**src/rtl/tl_to_axi4.sv**
```systemverilog
// TileLink-UL manager port to AXI4 master bridge.
//
// Accepts single-beat Get / PutFullData / PutPartialData on TL channel A. Each
// one becomes a single-beat AXI4 read (AR/R) or write (AW/W/B), and the bridge
// answers with AccessAckData / AccessAck on TL channel D. Only one transaction
// is in flight at a time. Opcodes other than Get/Put, and sizes above
// MAX_SIZE, are answered locally with denied=1 and cause no AXI traffic.
//
// Ports:
//   clock, reset       single clock, synchronous active-high reset
//   auto_in_a_*        TL channel A (request) from the manager
//   auto_in_d_*        TL channel D (response) to the manager
//   auto_out_aw/w/b_*  AXI4 write address / data / response channels
//   auto_out_ar/r_*    AXI4 read address / data channels
module tl_to_axi4 #(
  parameter int unsigned AXI_ID   = 0,
  parameter int unsigned MAX_SIZE = 5
) (
  input  logic         clock,
  input  logic         reset,
  output logic         auto_in_a_ready,
  input  logic         auto_in_a_valid,
  input  logic [2:0]   auto_in_a_bits_opcode,
  input  logic [2:0]   auto_in_a_bits_size,
  input  logic [8:0]   auto_in_a_bits_source,
  input  logic [35:0]  auto_in_a_bits_address,
  input  logic [31:0]  auto_in_a_bits_mask,
  input  logic [255:0] auto_in_a_bits_data,
  input  logic         auto_in_d_ready,
  output logic         auto_in_d_valid,
  output logic [2:0]   auto_in_d_bits_opcode,
  output logic [2:0]   auto_in_d_bits_size,
  output logic [8:0]   auto_in_d_bits_source,
  output logic         auto_in_d_bits_denied,
  output logic [255:0] auto_in_d_bits_data,
  output logic         auto_in_d_bits_corrupt,
  input  logic         auto_out_aw_ready,
  output logic         auto_out_aw_valid,
  output logic [3:0]   auto_out_aw_bits_id,
  output logic [35:0]  auto_out_aw_bits_addr,
  output logic [7:0]   auto_out_aw_bits_len,
  output logic [2:0]   auto_out_aw_bits_size,
  input  logic         auto_out_w_ready,
  output logic         auto_out_w_valid,
  output logic [255:0] auto_out_w_bits_data,
  output logic [31:0]  auto_out_w_bits_strb,
  output logic         auto_out_w_bits_last,
  output logic         auto_out_b_ready,
  input  logic         auto_out_b_valid,
  input  logic [3:0]   auto_out_b_bits_id,
  input  logic [1:0]   auto_out_b_bits_resp,
  input  logic         auto_out_ar_ready,
  output logic         auto_out_ar_valid,
  output logic [3:0]   auto_out_ar_bits_id,
  output logic [35:0]  auto_out_ar_bits_addr,
  output logic [7:0]   auto_out_ar_bits_len,
  output logic [2:0]   auto_out_ar_bits_size,
  output logic         auto_out_r_ready,
  input  logic         auto_out_r_valid,
  input  logic [3:0]   auto_out_r_bits_id,
  input  logic [255:0] auto_out_r_bits_data,
  input  logic [1:0]   auto_out_r_bits_resp,
  input  logic         auto_out_r_bits_last
);

  localparam logic [2:0] OpPutFull    = 3'd0;
  localparam logic [2:0] OpPutPartial = 3'd1;
  localparam logic [2:0] OpGet        = 3'd4;

  typedef enum logic [2:0] {
    StIdle,
    StAr,
    StR,
    StWr,
    StB,
    StResp
  } state_e;

  state_e state_q, state_d;

  logic [2:0]   size_q, size_d;
  logic [8:0]   source_q, source_d;
  logic [35:0]  addr_q, addr_d;
  logic [31:0]  mask_q, mask_d;
  logic [255:0] wdata_q, wdata_d;
  logic [2:0]   d_opcode_q, d_opcode_d;
  logic         d_denied_q, d_denied_d;
  logic         d_corrupt_q, d_corrupt_d;
  logic [255:0] d_data_q, d_data_d;
  logic         aw_done_q, aw_done_d;
  logic         w_done_q, w_done_d;

  logic a_is_get, a_is_put, a_size_ok;

  // IDs are fixed and len is 0, so returned ids and r_last carry no information.
  logic unused_inputs;
  assign unused_inputs = ^{auto_out_b_bits_id, auto_out_r_bits_id, auto_out_r_bits_last};

  assign a_is_get  = (auto_in_a_bits_opcode == OpGet);
  assign a_is_put  = (auto_in_a_bits_opcode == OpPutFull) ||
                     (auto_in_a_bits_opcode == OpPutPartial);
  assign a_size_ok = ({29'd0, auto_in_a_bits_size} <= MAX_SIZE);

  always_comb begin
    state_d     = state_q;
    size_d      = size_q;
    source_d    = source_q;
    addr_d      = addr_q;
    mask_d      = mask_q;
    wdata_d     = wdata_q;
    d_opcode_d  = d_opcode_q;
    d_denied_d  = d_denied_q;
    d_corrupt_d = d_corrupt_q;
    d_data_d    = d_data_q;
    aw_done_d   = aw_done_q;
    w_done_d    = w_done_q;

    unique case (state_q)
      StIdle: begin
        if (auto_in_a_valid) begin
          size_d      = auto_in_a_bits_size;
          source_d    = auto_in_a_bits_source;
          addr_d      = auto_in_a_bits_address;
          mask_d      = auto_in_a_bits_mask;
          wdata_d     = auto_in_a_bits_data;
          d_data_d    = '0;
          aw_done_d   = 1'b0;
          w_done_d    = 1'b0;
          d_opcode_d  = a_is_get ? 3'd1 : 3'd0;
          d_denied_d  = 1'b0;
          d_corrupt_d = 1'b0;
          if (a_size_ok && a_is_get) begin
            state_d = StAr;
          end else if (a_size_ok && a_is_put) begin
            state_d = StWr;
          end else begin
            // Answered locally; a denied Get also flags its (empty) data corrupt.
            d_denied_d  = 1'b1;
            d_corrupt_d = a_is_get;
            state_d     = StResp;
          end
        end
      end
      StAr: begin
        if (auto_out_ar_ready) state_d = StR;
      end
      StR: begin
        if (auto_out_r_valid) begin
          d_data_d    = auto_out_r_bits_data;
          d_denied_d  = (auto_out_r_bits_resp != 2'b00);
          d_corrupt_d = (auto_out_r_bits_resp != 2'b00);
          d_opcode_d  = 3'd1;
          state_d     = StResp;
        end
      end
      StWr: begin
        // AW and W complete independently; leave once both have handshaken.
        aw_done_d = aw_done_q | auto_out_aw_ready;
        w_done_d  = w_done_q | auto_out_w_ready;
        if (aw_done_d && w_done_d) state_d = StB;
      end
      StB: begin
        if (auto_out_b_valid) begin
          d_data_d    = '0;
          d_denied_d  = (auto_out_b_bits_resp != 2'b00);
          d_corrupt_d = 1'b0;
          d_opcode_d  = 3'd0;
          state_d     = StResp;
        end
      end
      StResp: begin
        if (auto_in_d_ready) state_d = StIdle;
      end
      default: state_d = StIdle;
    endcase
  end

  always_ff @(posedge clock) begin
    if (reset) begin
      state_q     <= StIdle;
      size_q      <= '0;
      source_q    <= '0;
      addr_q      <= '0;
      mask_q      <= '0;
      wdata_q     <= '0;
      d_opcode_q  <= '0;
      d_denied_q  <= 1'b0;
      d_corrupt_q <= 1'b0;
      d_data_q    <= '0;
      aw_done_q   <= 1'b0;
      w_done_q    <= 1'b0;
    end else begin
      state_q     <= state_d;
      size_q      <= size_d;
      source_q    <= source_d;
      addr_q      <= addr_d;
      mask_q      <= mask_d;
      wdata_q     <= wdata_d;
      d_opcode_q  <= d_opcode_d;
      d_denied_q  <= d_denied_d;
      d_corrupt_q <= d_corrupt_d;
      d_data_q    <= d_data_d;
      aw_done_q   <= aw_done_d;
      w_done_q    <= w_done_d;
    end
  end

  // Gated by reset so nothing is offered or accepted while reset is held.
  assign auto_in_a_ready = (state_q == StIdle) && !reset;

  assign auto_in_d_valid        = (state_q == StResp);
  assign auto_in_d_bits_opcode  = d_opcode_q;
  assign auto_in_d_bits_size    = size_q;
  assign auto_in_d_bits_source  = source_q;
  assign auto_in_d_bits_denied  = d_denied_q;
  assign auto_in_d_bits_data    = d_data_q;
  assign auto_in_d_bits_corrupt = d_corrupt_q;

  assign auto_out_aw_valid     = (state_q == StWr) && !aw_done_q;
  assign auto_out_aw_bits_id   = 4'(AXI_ID);
  assign auto_out_aw_bits_addr = addr_q;
  assign auto_out_aw_bits_len  = 8'd0;
  assign auto_out_aw_bits_size = size_q;

  assign auto_out_w_valid     = (state_q == StWr) && !w_done_q;
  assign auto_out_w_bits_data = wdata_q;
  assign auto_out_w_bits_strb = mask_q;
  assign auto_out_w_bits_last = 1'b1;

  assign auto_out_b_ready = (state_q == StB);

  assign auto_out_ar_valid     = (state_q == StAr);
  assign auto_out_ar_bits_id   = 4'(AXI_ID);
  assign auto_out_ar_bits_addr = addr_q;
  assign auto_out_ar_bits_len  = 8'd0;
  assign auto_out_ar_bits_size = size_q;

  assign auto_out_r_ready = (state_q == StR);

endmodule

```
**config.mk**
```make
export PLATFORM = ihp-sg13g2
export DESIGN_NAME = tl_to_axi4
export DESIGN_NICKNAME = d
export VERILOG_FILES = /design/src/rtl/tl_to_axi4.sv
export SDC_FILE = /design/constraint.sdc
export NUM_CORES = 1
export LEC_CHECK = 0
export BUFFER_PORTS_ARGS = -buffer_cell sg13g2_buf_2
export CELL_PAD_IN_SITES_DETAIL_PLACEMENT = 0
export CELL_PAD_IN_SITES_GLOBAL_PLACEMENT = 1
export CORE_AREA = 20 20 425 428
export DETAILED_ROUTE_END_ITERATION = 16
export DIE_AREA = 0 0 445 448
export PLACE_DENSITY = 0.65
export SLEW_MARGIN = 10
export SYNTH_ARGS = -nofsm -noshare
export SYNTH_HDL_FRONTEND = slang
export SYNTH_SLANG_ARGS = --single-unit
```
**constraint.sdc**
```tcl
create_clock -name clock -period 3.6 [get_ports clock]
set_input_delay 0.54 -clock clock [delete_from_list [all_inputs] [get_ports clock]]
set_output_delay 0.54 -clock clock [all_outputs]
set_load 0.02 [all_outputs]
```
==> results of run 1 <==
## stage by stage
stage | cell area, um2 | utilization, % | std cells | hold WS (ns)
after floorplan | 50900 | - | 3066 | 0.290
after global placement | 60400 | 36.9 | 4332 | 0.284
after detailed placement | 60400 | 36.9 | 4332 | 0.286
after CTS | 64800 | 39.6 | 4429 | 0.216
after global routing | 64800 | 39.6 | 4429 | 0.265
final | 64800 | 39.6 | 4429 | 0.294
## Yosys cell counts (all sizes together)
library cell | count | area share, %
nor2b | 4 | 0.078
inv | 262 | 3.9
buf | 251 | 8.3
tiehi | 1 | 0.016
nor2 | 12 | 0.19
nor4 | 5 | 0.14
nand3b | 2 | 0.055
nand3 | 1 | 0.020
or4 | 1 | 0.031
or2 | 4 | 0.078
mux2 | 3 | 0.12
and3 | 1 | 0.027
a21oi | 345 | 6.8
nor3 | 4 | 0.078
a221oi | 5 | 0.16
o21ai | 2 | 0.039
dfrbpq | 600 | 63
a22oi | 259 | 6.1
and2 | 1 | 0.020
tielo | 1 | 0.016
nand2 | 674 | 11
nand2b | 3 | 0.059
## registers in the layout, summed over array words and instances (netlist names), 3 cells and up
name and flops:
auto_out_ar_bits_addr 36, auto_in_d_bits_source 9, auto_in_d_bits_size 3, auto_out_w_bits_strb 32, auto_in_d_bits_data 256, auto_out_w_bits_data 256, state_q 3
## worst max-delay path: stages (launching register included)
cell and delay, ns:
dfrbpq_1 0.25, nor2_1 0.24, nand3b_1 0.37, buf_2 0.24, buf_1 0.17, buf_1 0.17, buf_1 0.15, buf_1 0.17
nand2_1 0.07, a21oi_1 0.06
## path summary, 6_finish.rpt
path / start / to / slack [ns] / depth (start not counted)
max: state_q[0]$_SDFFE_PP0P_ / auto_out_ar_bits_addr[7]$_SDFFE_PP0P_ / 1.58 / 9
min: auto_out_w_bits_data[49]$_SDFFE_PP0P_ / auto_out_w_bits_data[49]$_SDFFE_PP0P_ / 0.29 / 2
max reg2reg: state_q[0]$_SDFFE_PP0P_ / auto_out_ar_bits_addr[7]$_SDFFE_PP0P_ / 1.58 / 9
min reg2reg: auto_out_w_bits_data[49]$_SDFFE_PP0P_ / auto_out_w_bits_data[49]$_SDFFE_PP0P_ / 0.29 / 2
## layer usage
layer / global-route usage [%] / part of all wire, % / vias up / routed length [um]
Metal1: - / - / 11700 / -
Metal2: 23.2 / 50 / 10200 / 81200
Metal3: 17.8 / 49 / 227 / 78900
Metal4: 0.0539 / 1.3 / 8 / 2170
Metal5: 0 / 0.044 / - / 71
## cells in the final DEF, fill, tap and decap left out
cell and n:
nand2b_1 3, o21ai_1 2, mux2_1 2, or2_1 4, or4_1 1, a21oi_1 345, buf_2 1257, buf_8 1
nand3_1 1, nor3_1 4, a22oi_1 259, nand3b_1 2, and2_1 1, buf_1 257, tiehi 601, a221oi_1 5
inv_2 200, dfrbpq_1 600, inv_1 62, nor2_1 12, mux2_2 1, nor4_1 4, tielo 26, nand2_1 674
nor2b_1 4, and3_1 1, nor4_2 1, buf_16 97, buf_4 2
## area by class of cell
type                            instances  share of cell area [%]
Sequential cell                       600                    45.4
Timing Repair Buffer                 1517                    20.6
Multi-Input combinational cell       1326                    17.5
Tie cell                              627                    7.02
Clock buffer                           97                    6.79
Inverter                              262                    2.76
## power breakdown
group | total [mW] | switching [mW] | internal (mW)
Combinational | 3.80 | 2.53 | 1.27
Sequential | 10.5 | 0.307 | 10.2
Clock | 6.03 | 2.11 | 3.91
## cells by family (layout without fill, tap and decap cells)
logic type	after synthesis	in the layout	synth area share, %
simple gates	712	712	11.3
compound gates	611	611	13.0
mux	3	3	0.121
other cells	2	627	0.0313
flops	600	600	63.4
buf+inv	513	1876	12.1
==> flow_summary.ini, run 1 <==
[status]
outcome = finished, violations left
failed_checks = max-fanout violations

[cts]
cts_max_level = 4
postCtsSetupRepairBufs = 0
clock_latency_ns = 0.34
ctsHoldBuffers = 0
cts.path.max_buffers = 3
cts_tree = done
cts.sinks = 600
clock_tree.root_cell = buf_16
ctsResizeCount = 0
cts_made_buffers = 92
clkTransAtPathRegs_ns = 0.02

[yosys]
synth.yosys.seq_area_share_pct = 63.4
synth-seq-cells = 600
avgSynthCellArea_um2 = 19.0
synthCells = 2441
mappedNetlistArea_um2 = 46400
yosysWarnings = 1
synth_cell_type_count = 29

[drt]
wl_per_cell_um = 36.7
drtIter0Drc = 956
antenna_left = 0
vias = 22200
via_per_inst = 5.01
drt-pass1-iter-count = 5
drc = 0
drt-total-wl_mm = 162

[sta]
post-route-min-period_ns = 2.02
drv_fanout = 1
rsz0062_at_grt = false
maxSlewViolCount = 0
setup_viol = 0
final.setup.worst_slack_ns = 1.58
worst_pin_slew_ns = 0.686
worst_clock_skew_ns = 0.00554
timing.fmax_ghz = 0.495
finalHoldViolCount = 0
relSlewSlack_pct = 72.6
fin_crit_sh_pct = 56.2
setup_tns_ns = 0

[floorplan]
start_util_pct = 28.3
n_tap_cell = 0
core_area_um2 = 164000
die_w_um = 445
pin_count = 1288
die_h_um = 448
dieArea_um2 = 199000
rows = 107

[finish]
diodes = 0
layout-drive-gt1-share_pct = 35.2
area_growth_pct = 39.7
fillers = 10500
finalNetCount = 5043
multi_input_area_um2 = 11300
seqCellArea_um2 = 29400

[placed_design]
gp_congestion = 0.649
place_ws_ns = 1.15
io_buffers = 1251
dp_hpwl_mm = 141

[flow_run]
max_cap_viol_count = 0

[worst_hold_path]
hold_class = reg -> reg

[power]
power_mw = 20.4
power_density_nw_per_um2 = 314
ir_drop_mv = 11.9
p_leak_nw = 6510

[grt]
grt_pass1_wl_mm = 217
grt_overflow = 0
antenna_found_initial = 3
grt_max_degree = 17
grt_pass1_vias = 23600
grtUsageTotal_pct = 10.2

[critical_path]
cp_data_arrival_time_ns = 2.23
critPathRequiredTime_ns = 3.81
cp_max_fo = 8
path_class = reg -> reg
critPathLaunchType = flip-flop
endpoint_kind = flip-flop
No activity file was read; power rests on OpenSTA's default activity.
==> run 2: changes to the inputs <==
==> constraint.sdc (replaced) <==
create_clock -name clock -period 2 [get_ports clock]
set_input_delay 0.3 -clock clock [delete_from_list [all_inputs] [get_ports clock]]
set_output_delay 0.3 -clock clock [all_outputs]
set_load 0.02 [all_outputs]
==> run 2 against run 1 <==
Effect of this change:
- the run still ends with max-fanout violations unresolved
- first-iteration DRC count rose by 5.3%
- wire length rose by 0.39%
- largest cell class unchanged
- hold slack got worse by 0.17 ns
- design area rose by 0.59%
- global-route usage barely moved
- clock skew rose by 0.0021 ns
- flip-flop and latch count did not move
- critical path depth fell by 2
- setup slack got worse by 1.3 ns
- register-to-register slack got worse by 1.2 ns
==> flow_summary.ini, run 2 (synthesis gave the netlist of run 1 again) <==
[status]
outcome = finished, violations left
failed_checks = max-fanout violations

[drt]
wl_per_cell_um = 36.6
drc = 0
antenna_left = 0
drtIter0Drc = 1007
via_per_inst = 5.01
vias = 22300
drt-pass1-iter-count = 5
drt-total-wl_mm = 163

[critical_path]
crit_slowest_cell = dfrbpq_1
endpoint_kind = output port
path_class = reg -> out
cp.buffers_inverters = 5
crit_top_cell = buf_1
critPathLaunchType = flip-flop
cp_max_fo = 7
critPathTopFamily = buffers and inverters
max_stage_delay_ns = 0.21
cp_data_arrival_time_ns = 1.38
path_cells = buf_1, buf_1, buf_1, nand2b_1, or2_1, inv_1, buf_2
critPathRequiredTime_ns = 1.70

[floorplan]
rows = 107
core_area_um2 = 164000
die_w_um = 445
n_tap_cell = 0
die_h_um = 448
pin_count = 1288
start_util_pct = 28.3
dieArea_um2 = 199000

[cts]
cts.path.max_buffers = 3
ctsResizeCount = 0
cts_tree = done
postCtsSetupRepairBufs = 0
clkTransAtPathRegs_ns = 0.03
cts.sinks = 600
cts_max_level = 4
ctsHoldBuffers = 0
clock_latency_ns = 0.34
clock_tree.root_cell = buf_16
cts_made_buffers = 93

[finish]
finalNetCount = 5070
fillers = 10500
layout_common_cells = buf_2, nand2_1, tiehi
stdcell_count = 4458
diodes = 0
fin_area_um2 = 65200
layout-drive-gt1-share_pct = 35.5
fin_util_pct = 39.8
final_common_cell = buf_2
area_growth_pct = 40.6

[power]
seqPwrFrac_pct = 51.3
p_leak_nw = 6500
power_mw = 36.9
clkPwrFrac_pct = 29.6
power_density_nw_per_um2 = 567
power_frac_comb_pct = 19.1
p_sw_share_pct = 24.3
p_int_mw = 28.0
ir_drop_mv = 13.2
p_sw_mw = 8.97

[placed_design]
gp_congestion = 0.651
placed_cells = 4358
place_area_um2 = 60700
io_buffers = 1251
dp_hpwl_mm = 141
place_ws_ns = 0.231

[grt]
grtUsageTotal_pct = 10.2
grt_pass1_wl_mm = 216
use_metal3_pct = 17.6
grtUsagemetal4_pct = 0.0497
grt_overflow = 0
antenna_found_initial = 0
grt_pass1_vias = 23600
use_metal2_pct = 23.4
grt_max_degree = 17
top_usage_layer = Metal2

[sta]
timing.fmax_ghz = 0.597
maxSlewViolCount = 0
fin_hold_ws_ns = 0.128
post-route-min-period_ns = 1.68
rsz0062_at_grt = false
worst_clock_skew_ns = 0.00766
fin_crit_sh_pct = 83.8
finalHoldViolCount = 0
setup_tns_ns = 0
setup_viol = 0
drv_fanout = 1
relSlewSlack_pct = 89.5
final.setup.worst_slack_ns = 0.324
worst_pin_slew_ns = 0.264

[worst_hold_path]
hold_class = in -> reg

[flow_run]
max_cap_viol_count = 0
-- run 2: area by class of cell --
cell class | count | area (um2) | share of cell area (%)
clock buffer | 98 | 4450 | 6.82
clock inverter | 2 | 10.9 | 0.0167
inverter | 262 | 1790 | 2.74
multi-input combinational | 1326 | 11300 | 17.4
sequential | 600 | 29400 | 45.1
tie | 627 | 4550 | 6.98
timing repair buffer | 1543 | 13600 | 20.9
-- run 2: path summary, 6_finish.rpt --
path	start	to	slack, ns	cells after the start
max	state_q[1]$_SDFFE_PP0P_	auto_out_b_ready	0.32	7
min	auto_in_a_bits_data[180]	auto_out_w_bits_data[180]$_SDFFE_PP0P_	0.13	3
max reg2reg	state_q[2]$_SDFFE_PP0P_	auto_out_w_bits_data[95]$_SDFFE_PP0P_	0.37	8
min reg2reg	auto_out_w_bits_data[112]$_SDFFE_PP0P_	auto_out_w_bits_data[112]$_SDFFE_PP0P_	0.29	2
-- run 2: tightest hold or removal path, stage by stage --
cell	delay [ns]
buf_2	0.06
nand2_1	0.03
a21oi_1	0.05
-- run 2: power by group through the flow --
stage | clock, mW | sequential [mW] | combinational [mW]
final | 10.9 | 19.0 | 7.05
after global routing | 11.5 | 19.1 | 7.74
after CTS | 11.1 | 19.0 | 7.14
after detailed placement | 0 | 19.1 | 7.12
after global placement | 0 | 19.1 | 7.12
after floorplan | 0 | 19.8 | 4.01
-- run 2: routing by layer --
metal   routed length [um]  vias to the layer above
Metal1                   -                    11800
Metal2               83100                    10300
Metal3               78100                      223
Metal4                1710                        2
Metal5                  36                        -
==> run 3: changes to the inputs <==
--- a/config.mk
+++ b/config.mk
@@ -5,13 +5,14 @@
 export SDC_FILE = /design/constraint.sdc
 export NUM_CORES = 1
 export LEC_CHECK = 0
+export ABC_AREA = 1
 export BUFFER_PORTS_ARGS = -buffer_cell sg13g2_buf_2
 export CELL_PAD_IN_SITES_DETAIL_PLACEMENT = 0
 export CELL_PAD_IN_SITES_GLOBAL_PLACEMENT = 1
 export CORE_AREA = 20 20 425 428
 export DETAILED_ROUTE_END_ITERATION = 16
 export DIE_AREA = 0 0 445 448
-export PLACE_DENSITY = 0.65
+export PLACE_DENSITY = 0.67
 export SLEW_MARGIN = 10
 export SYNTH_ARGS = -nofsm -noshare
 export SYNTH_HDL_FRONTEND = slang
==> constraint.sdc (replaced) <==
create_clock -name clock -period 1.6 [get_ports clock]
set_input_delay 0.24 -clock clock [delete_from_list [all_inputs] [get_ports clock]]
set_output_delay 0.24 -clock clock [all_outputs]
set_load 0.02 [all_outputs]
==> run 3 against run 2 <==
Effect of this change:
- the run still ends with max-fanout violations unresolved
- sequential power increased by 35%
- sequential share of layout area shrank 4.3 points
- global-route usage grew 0.79 points
- register-to-register slack got worse by 0.25 ns
- synthesized area increased by 5.9%
- core utilization grew 4.2 points
- clock skew grew 0.0074 ns
- hold slack lost 0.040 ns
- design area rose by 11%
- non-clock buffer count rose by 240
- critical path type is now reg -> reg
==> flow_summary.ini, run 3 <==
[drt]
drtIter0Drc = 1334
drt-pass1-iter-count = 4
drt-total-wl_mm = 176
vias = 25200
via_per_inst = 5.07
wl_per_cell_um = 35.4
antenna_left = 0
drc = 0

[critical_path]
r2r_start = state_q[0]$_SDFFE_PP0P_
endpoint_kind = flip-flop
cp_max_fo = 8
critPathLaunchType = flip-flop
cp_data_arrival_time_ns = 1.70
regToRegEndpoint = auto_out_w_bits_data[210]$_SDFFE_PP0P_
path_class = reg -> reg
critPathRequiredTime_ns = 1.82
r2r_slack_ns = 0.12
rr_worst_depth = 10

[yosys]
mappedNetlistArea_um2 = 49100
synth.yosys.seq_area_share_pct = 59.9
synth_most_common_cell = dfrbpq_1
synth_common_cells = dfrbpq_1, a21oi_1, inv_1
yosysTopAreaCellShare_pct = 59.9
synth_area_leaders = dfrbpq_1, a21oi_1, o21ai_1
synthCells = 2734
yosys.area.top_type = dfrbpq_1
synth_ff_type = dfrbpq_1
yosysWarnings = 1
avgSynthCellArea_um2 = 18.0
synth-seq-cells = 600
synth_cell_type_count = 25

[power]
p_leak_nw = 6150
ir_drop_mv = 19.1
power_density_nw_per_um2 = 720

[placed_design]
gp_congestion = 0.641
dp_hpwl_mm = 150
placed_cells = 4695
io_buffers = 1251
place_area_um2 = 64800

[cts]
cts_made_buffers = 92
clock_tree.root_cell = buf_16
cts_max_level = 4
cts.sinks = 600
clkTransAtPathRegs_ns = 0.03
clock_latency_ns = 0.35
cts_tree = done
cts.path.max_buffers = 3

[grt]
grt_pass1_wl_mm = 236
grt_pass1_vias = 26600
grt_overflow = 0
grtUsageTotal_pct = 11.0
antenna_found_initial = 5
grt_max_degree = 17

[worst_hold_path]
hold_class = in -> reg
whs_endpoint = auto_in_d_bits_data[54]$_SDFFE_PP0P_
hold_depth = 3
hp-start = auto_out_r_bits_data[54]

[finish]
fin_util_pct = 44.0
layout-drive-gt1-share_pct = 37.2
area_growth_pct = 46.8
finalNetCount = 5580
fin_area_um2 = 72100
final_common_cell = buf_2
stdcell_count = 4969
layout_common_cells = buf_2, tiehi, dfrbpq_1

[floorplan]
core_area_um2 = 164000
die_h_um = 448
rows = 107
dieArea_um2 = 199000
die_w_um = 445
pin_count = 1288
n_tap_cell = 0
start_util_pct = 30.0

[sta]
post-route-min-period_ns = 1.48
rsz0062_at_grt = true
maxSlewViolCount = 0
relSlewSlack_pct = 86.2
worst_pin_slew_ns = 0.346
timing.fmax_ghz = 0.674
fin_crit_sh_pct = 92.7
worst_clock_skew_ns = 0.0151
setup_viol = 0
drv_fanout = 1
finalHoldViolCount = 0

[status]
failed_checks = max-fanout violations
outcome = finished, violations left

[flow_run]
max_cap_viol_count = 0
[run 3: cell families (layout without fill, tap and decap cells)]
family	after synthesis	count (layout)	share of synthesized area [%]
other cells	2	630	0.0296
simple gates	568	568	10.1
compound gates	940	940	19.6
buf+inv	624	2231	10.4
flops	600	600	59.9
[run 3: timing repair]
item | 4_1_cts | 5_1_grt
hold endpoints to repair | 169 | 3
hold buffers | 169 | 3
setup buffers | 1 | 1
pin swaps | 1 | 2
setup endpoints to repair | 1 | 30
gates resized for setup | 0 | 6
[run 3: area by class of cell]
cell class              count  area (um2)
diodes                      3        16.3
clock buffers              97        4400
fillers                 10100       91600
inverters                 351        1930
multi-input cells        1508       14600
flip-flops and latches    600       29400
tie cells                 627        4550
repair buffers           1783       17200
[run 3: worst max path at each step]
stage	from	cells past startpoint	endpoint	slack [ns]
2_1_floorplan	state_q[2]$_SDFFE_PP0P_	12	auto_in_d_bits_data[166]$_SDFFE_PP0P_	0.38
3_3_place_gp	state_q[0]$_SDFFE_PP0P_	8	auto_out_w_bits_data[210]$_SDFFE_PP0P_	0.08
3_5_place_dp	state_q[0]$_SDFFE_PP0P_	9	auto_out_w_bits_data[210]$_SDFFE_PP0P_	-0.08
4_1_cts	state_q[0]$_SDFFE_PP0P_	4	auto_out_b_ready	0.02
5_1_grt	state_q[0]$_SDFFE_PP0P_	9	auto_out_w_bits_data[41]$_SDFFE_PP0P_	-0.01
6_report	state_q[0]$_SDFFE_PP0P_	10	auto_out_w_bits_data[210]$_SDFFE_PP0P_	0.12
[run 3: routing by layer]
layer | wire, um | vias to the layer above | GRT usage [%]
Metal1 | - | 13100 | -
Metal2 | 90400 | 11700 | 25.7
Metal3 | 81800 | 408 | 18.5
Metal4 | 3590 | 14 | 0.251
Metal5 | 133 | - | 0
[run 3: through the flow]
stage	setup slack, ns	power [mW]	hold WS (ns)	setup TNS (ns)
6_report	0.117	51.9	0.0880	0
3_5_place_dp	-0.0787	38.2	0.277	-0.0787
3_3_place_gp	0.0757	38.1	0.275	0
5_1_grt	-0.0105	53.9	0.000331	-0.0217
4_1_cts	0.0168	52.1	0.0000946	0
2_1_floorplan	0.377	33.6	0.291	0
[run 3: critical path: stages, from the launching register on]
cell and delay [ns]:
dfrbpq_1 0.22, nor2_2 0.15, nand3_1 0.13, buf_1 0.11, buf_8 0.09, buf_8 0.08
buf_2 0.07, buf_2 0.11, buf_2 0.14, o21ai_1 0.20, a21oi_1 0.06
[run 3: power breakdown]
group | switching (mW) | total (mW) | internal, mW
combinational | 8.31 | 12.7 | 4.41
sequential | 1.15 | 25.6 | 24.5
clock | 4.76 | 13.6 | 8.80
